`src/rtl/write_packet_scheduler.sv`:
```
// Whole-packet write scheduler: arbitrates NUM_PORTS ingress ports onto the
// shared SRAM write path, by strict priority or weighted round-robin, and
// holds the grant for the full packet followed by a one-cycle release gap.
module write_packet_scheduler #(
    parameter int NUM_PORTS = 16,
    parameter int PORT_W    = 4,
    parameter int LEN_W     = 8
) (
    input  logic                       clk,
    input  logic                       rst,
    input  logic                       sp0_wrr1,
    input  logic [NUM_PORTS-1:0]       req,
    input  logic [NUM_PORTS*3-1:0]     priority_in,
    input  logic [NUM_PORTS*LEN_W-1:0] pkt_len,
    input  logic                       sram_ready,
    output logic [NUM_PORTS-1:0]       gnt,
    output logic [PORT_W-1:0]          select,
    output logic                       wr_en,
    output logic                       pkt_done,
    output logic                       busy
);

    typedef enum logic [1:0] {IDLE, XFER, GAP} state_t;

    state_t state, state_nxt;

    // per-port views of the flat priority / length buses
    logic [NUM_PORTS-1:0][2:0]       prio;
    logic [NUM_PORTS-1:0][LEN_W-1:0] len;
    assign prio = priority_in;
    assign len  = pkt_len;

    logic [LEN_W-1:0]  cnt;
    logic [PORT_W-1:0] ptr;
    logic [2:0]        cred;
    logic              mode_q;

    // arbitration results
    logic              sp_found;
    logic [PORT_W-1:0] sp_win;
    logic [2:0]        sp_best;
    logic [2:0]        cred_eff;
    logic              rr_keep;
    logic              rr_found;
    logic [PORT_W-1:0] rr_win;
    logic [PORT_W-1:0] rr_idx;
    logic [PORT_W-1:0] win;

    // strict priority: highest level wins, strict '>' keeps the lowest index on ties
    always_comb begin
        sp_found = 1'b0;
        sp_win   = '0;
        sp_best  = '0;
        for (int i = 0; i < NUM_PORTS; i++) begin
            if (req[i] && (!sp_found || prio[i] > sp_best)) begin
                sp_found = 1'b1;
                sp_win   = PORT_W'(i);
                sp_best  = prio[i];
            end
        end
    end

    // weighted round-robin: stay on ptr while credit remains, else search from ptr+1,
    // visiting ptr itself last; a mode switch zeroes the credit for this decision
    always_comb begin
        cred_eff = (sp0_wrr1 != mode_q) ? 3'd0 : cred;
        rr_keep  = req[ptr] && (cred_eff != 3'd0);
        rr_found = 1'b0;
        rr_win   = ptr;
        rr_idx   = '0;
        for (int k = 1; k <= NUM_PORTS; k++) begin
            rr_idx = PORT_W'(int'(ptr) + k);
            if (!rr_found && req[rr_idx]) begin
                rr_found = 1'b1;
                rr_win   = rr_idx;
            end
        end
        win = sp0_wrr1 ? (rr_keep ? ptr : rr_win) : sp_win;
    end

    // state register
    always_ff @(posedge clk) begin
        if (!rst) state <= IDLE;
        else      state <= state_nxt;
    end

    // next state and beat-level outputs
    always_comb begin
        state_nxt = state;
        wr_en     = 1'b0;
        pkt_done  = 1'b0;
        busy      = 1'b0;
        case (state)
            IDLE: begin
                if (|req) state_nxt = XFER;
            end
            XFER: begin
                busy     = 1'b1;
                wr_en    = sram_ready;
                pkt_done = sram_ready && (cnt == LEN_W'(1));
                if (pkt_done) state_nxt = GAP;
            end
            GAP: begin
                busy      = 1'b1;
                state_nxt = IDLE;
            end
            default: state_nxt = IDLE;
        endcase
    end

    // grant, word counter and arbitration state
    always_ff @(posedge clk) begin
        if (!rst) begin
            gnt    <= '0;
            select <= '0;
            cnt    <= '0;
            ptr    <= PORT_W'(NUM_PORTS - 1);
            cred   <= '0;
            mode_q <= 1'b0;
        end else begin
            case (state)
                IDLE: begin
                    if (|req) begin
                        gnt    <= NUM_PORTS'(1) << win;
                        select <= win;
                        cnt    <= (len[win] == '0) ? LEN_W'(1) : len[win];
                        mode_q <= sp0_wrr1;
                        if (sp0_wrr1) begin
                            if (rr_keep) begin
                                cred <= cred_eff - 3'd1;
                            end else begin
                                ptr  <= rr_win;
                                cred <= prio[rr_win];
                            end
                        end else if (sp0_wrr1 != mode_q) begin
                            cred <= '0;
                        end
                    end
                end
                XFER: begin
                    if (wr_en) cnt <= cnt - LEN_W'(1);
                    if (pkt_done) gnt <= '0;
                end
                default: ;
            endcase
        end
    end

endmodule

```
`config.mk`:
```
export PLATFORM = ihp-sg13g2
export DESIGN_NAME = write_packet_scheduler
export DESIGN_NICKNAME = d
export VERILOG_FILES = /design/src/rtl/write_packet_scheduler.sv
export SDC_FILE = /design/constraint.sdc
export NUM_CORES = 1
export LEC_CHECK = 0
export ABC_AREA = 1
export BUFFER_PORTS_ARGS = -buffer_cell sg13g2_buf_2
export CORE_MARGIN = 30
export CORE_UTILIZATION = 37
export CTS_CLUSTER_SIZE = 6
export DETAILED_ROUTE_END_ITERATION = 6
export GPL_TIMING_DRIVEN = 0
export SLEW_MARGIN = 20
export SYNTH_ARGS = -nofsm -noshare
export SYNTH_HDL_FRONTEND = slang
export SYNTH_SLANG_ARGS = --single-unit
```
`constraint.sdc`:
```
create_clock -name clk -period 8.6 [get_ports clk]
set_input_delay 0.86 -clock clk [delete_from_list [all_inputs] [get_ports clk]]
set_output_delay 0.86 -clock clk [all_outputs]
set_load 0.02 [all_outputs]
```
==> report_table.html <==
<table>
<tr><th>Metric</th><th>Value</th></tr>
<tr><th colspan="2">Timing</th></tr>
<tr><td>Slew at the pin closest to its max-slew limit</td><td>approximately 0.4 ns</td></tr>
<tr><td>Worst setup margin</td><td>~0.62 ns</td></tr>
<tr><td>Final min period</td><td>between 7 and 8 ns</td></tr>
<tr><td>Hold Violations, Final</td><td>0</td></tr>
<tr><td>Max Clock Freq</td><td>125 MHz</td></tr>
<tr><td>Final setup fails</td><td>0</td></tr>
<tr><td>Max-slew violation total from the final report</td><td>0</td></tr>
<tr><td>Worst max-slew margin expressed relative to the limit</td><td>between 80% and 90%</td></tr>
<tr><td>Number of max-fanout violations in the final report</td><td>0</td></tr>
<tr><td>Clock skew</td><td>a little under 0.005 ns</td></tr>
<tr><td>Final critical-path share of the clock period</td><td>92.8%</td></tr>
<tr><th colspan="2">Logic synthesis</th></tr>
<tr><td>Number of warnings reported in the yosys synthesis log</td><td>1</td></tr>
<tr><td>Synthesized instance count</td><td>about 1,300</td></tr>
<tr><td>Fraction of the yosys area taken by sequential cells</td><td>between 10 and 15%</td></tr>
<tr><td>Count of different cell masters after synthesis</td><td>35</td></tr>
<tr><td>Avg Synthesized Cell Area</td><td>roughly 10 µm²</td></tr>
<tr><td>Cell area after synthesis</td><td>approximately 13,000 µm²</td></tr>
<tr><td>Dominant synthesized flop cell</td><td>dfrbpq_1</td></tr>
<tr><td>Seq cells post-synth</td><td>38</td></tr>
<tr><th colspan="2">Floorplanning</th></tr>
<tr><td>Initial standard-cell utilization of the core</td><td>between 30% and 40%</td></tr>
<tr><td>I/O pin count</td><td>between 200 and 250</td></tr>
<tr><td>Core footprint</td><td>around 33,000 µm²</td></tr>
<tr><td>Number of tap cells added at floorplan</td><td>0</td></tr>
<tr><td>Die width</td><td>245 µm</td></tr>
<tr><td>Die Span Y</td><td>roughly 240 µm</td></tr>
<tr><td>Total Die Area</td><td>59,900 µm²</td></tr>
<tr><td>Num rows</td><td>48</td></tr>
<tr><th colspan="2">Route</th></tr>
<tr><td>Iteration-0 DRC Markers</td><td>around 500</td></tr>
<tr><td>DRT Pass-1 Iters</td><td>7</td></tr>
<tr><td>Vias</td><td>about 9,300</td></tr>
<tr><td>Detail-routed net length per standard cell</td><td>26.7 µm</td></tr>
<tr><td>Via/cell ratio</td><td>between 5 and 6</td></tr>
<tr><td>Sum of routed wire segments on Metal2</td><td>approximately 20,000 µm</td></tr>
<tr><td>Antenna Violating Nets Remaining</td><td>0</td></tr>
<tr><td>Uppermost metal layer occupied by signal nets</td><td>Metal5</td></tr>
<tr><td>Total Routed Length</td><td>approximately 43,000 µm</td></tr>
<tr><td>Final routed DRC violation total</td><td>0</td></tr>
<tr><td>Wire length on Metal3</td><td>about 21,000 µm</td></tr>
<tr><td>Metal4 layer wire length in the routed design</td><td>approximately 1700 µm</td></tr>
<tr><th colspan="2">CTS</th></tr>
<tr><td>TritonCTS buffer count</td><td>9</td></tr>
<tr><td>Clock tree from TritonCTS</td><td>done</td></tr>
<tr><td>Clock insertion delay at the later pin of the skew report</td><td>approximately 0.17 ns</td></tr>
<tr><td>CTS HTree Levels</td><td>3</td></tr>
<tr><td>CTS clock-pin slew for the worst setup and hold paths</td><td>approximately 0.03 ns</td></tr>
<tr><td># clock sinks</td><td>38</td></tr>
<tr><td>Clk Tree Root Cell</td><td>buf_8</td></tr>
<tr><td>Clock buffer depth</td><td>2</td></tr>
<tr><th colspan="2">Worst setup path</th></tr>
<tr><td>Crit path launch type</td><td>primary input</td></tr>
<tr><td>Biggest fanout along the worst timing path</td><td>8</td></tr>
<tr><td>Endpoint type of the worst setup path</td><td>flop</td></tr>
<tr><td>Crit Path Category</td><td>in2reg</td></tr>
<tr><td>R2R Setup Slk</td><td>around 3 ns</td></tr>
<tr><td>Critical path required time</td><td>approximately 8.7 ns</td></tr>
<tr><td>Library cell appearing most often on the critical path</td><td>nand2_2</td></tr>
<tr><td>Critical Path AT</td><td>8.03 ns</td></tr>
<tr><td>Crit path max-delay cell type</td><td>buf_2</td></tr>
<tr><td>Startpoint of the most critical register-to-register path</td><td>ptr[0]$_SDFFE_PN1P_</td></tr>
<tr><td>Count of cells along the worst register-to-register path</td><td>47</td></tr>
<tr><td>Delay of the slowest cell on the worst path</td><td>~0.14 ns</td></tr>
<tr><td>RR Endpoint</td><td>cnt[0]$_SDFFE_PN0P_</td></tr>
<tr><th colspan="2">Cells and area</th></tr>
<tr><td>Final instance area</td><td>roughly 16,000 µm²</td></tr>
<tr><td>Final-stage net count</td><td>~1,800</td></tr>
<tr><td>Most frequent cells in the layout</td><td>nand2_1 (244), buf_2 (215), inv_1 (122)</td></tr>
<tr><td>Ratio of cells with drive above 1 in the final layout</td><td>~28%</td></tr>
<tr><td>Diodes inserted</td><td>0</td></tr>
<tr><td>Area grow syn2layout</td><td>26.1%</td></tr>
<tr><td>Most common library cell in the layout ignoring fill and taps</td><td>nand2_1</td></tr>
<tr><th colspan="2">Global route</th></tr>
<tr><td>Wire length of the first global-routing pass</td><td>roughly 61,000 µm</td></tr>
<tr><td>Aggregate global routing overflow</td><td>0</td></tr>
<tr><td>Maximum number of pins on one net before global-route repair</td><td>9</td></tr>
<tr><td>GRT Util Overall</td><td>9.11%</td></tr>
<tr><td>Initial antenna violation count</td><td>0</td></tr>
<tr><td>Vias in the first global route</td><td>about 8,900</td></tr>
<tr><th colspan="2">Hold path</th></tr>
<tr><td>Number of cells on the worst hold path</td><td>2</td></tr>
<tr><td>Worst-case hold path end point</td><td>gnt[4]$_SDFFE_PN0P_</td></tr>
<tr><td>HP Class</td><td>reg2reg</td></tr>
<tr><td>Critical hold path startpoint</td><td>gnt[4]$_SDFFE_PN0P_</td></tr>
<tr><th colspan="2">Place</th></tr>
<tr><td>Sum of net half-perimeters after detailed placement</td><td>approximately 37,000 µm</td></tr>
<tr><td>I/O Buffers</td><td>just over 200</td></tr>
<tr><td>Placed Area</td><td>approximately 15,000 µm²</td></tr>
<tr><td>Worst slack at placement</td><td>slightly below 0.01 ns</td></tr>
<tr><td>Placer Congestion</td><td>around 0.64</td></tr>
<tr><th colspan="2">Flow run</th></tr>
<tr><td>Maximum Capacitance Violations</td><td>0</td></tr>
<tr><th colspan="2">Status</th></tr>
<tr><td>Status</td><td>finished clean</td></tr>
</table>
==> worst max-delay path: cells and delay by family <==
kind	cells	cell delay, ns
simple gates	102	6.10
buf+inv	10	0.75
compound gates	4	0.33
==> registers in the layout (all words and copies together) (netlist names) <==
register / cells
cred: 3
ptr: 4
gnt: 16
mode_q: 1
state: 2
cnt: 8
select: 4
==> timing repair <==
item,CTS,global route
gates resized for setup,0,80
hold buffers,0,0
setup buffers,0,41
setup endpoints to repair,0,25
==> through the flow <==
step,TNS (ns),util [%],hold WS (ns),std cells
3_5_place_dp,0,45.1,0.298,1553
6_report,0,47.6,0.301,1605
4_1_cts,0,45.7,0.307,1564
3_3_place_gp,0,44.1,0.295,1507
2_1_floorplan,0,-,0.294,1304
5_1_grt,-0.368,47.6,0.325,1605
==> worst max-delay path by stage <==
stage | start | end
after CTS | priority_in[5] | cnt[0]$_SDFFE_PN0P_
after global placement | priority_in[5] | cnt[0]$_SDFFE_PN0P_
after floorplan | req[0] | cnt[0]$_SDFFE_PN0P_
after detailed placement | priority_in[5] | cnt[0]$_SDFFE_PN0P_
final | priority_in[5] | cnt[0]$_SDFFE_PN0P_
after global routing | priority_in[5] | cnt[0]$_SDFFE_PN0P_
==> area by class of cell <==
type                       instances  area, µm²
buffer                            60        746
clock buffer                       9        212
clock inverter                     2       10.9
fill                            2241      17500
inverter                         123        686
multi-input combinational       1045       9520
sequential                        38       1860
tie                               38        276
timing repair buffer             290       2600
==> cell families after synthesis <==
family          after synthesis  share of synthesized area, %
compound gates              248                          18.8
xor+xnor                     14                          1.61
buf+inv                     183                          11.1
flops                        38                          14.7
mux                           5                         0.719
other cells                   1                        0.0575
simple gates                778                          52.9
==> metal layers <==
metal   vias up  track usage, %
Metal5        -               0
Metal2     4259            20.4
Metal4        2           0.118
Metal1     4787               -
Metal3      251            16.3
==> cells in the mapped netlist, drive strengths merged (22+ instances only) <==
master  number  area (µm²)
nor2       149        1160
nor2b       88         809
nand2b      22         200
inv        123         686
o21ai       93         844
buf         60         719
nand3      114        1030
nand2      360        3000
a22oi       37         401
a21oi      111        1030
nor3        22         214
dfrbpq      38        1860
Power is left out: the tool's default activity adds up to more than one toggle a clock period on the data nets, which glitch-free logic cannot reach.
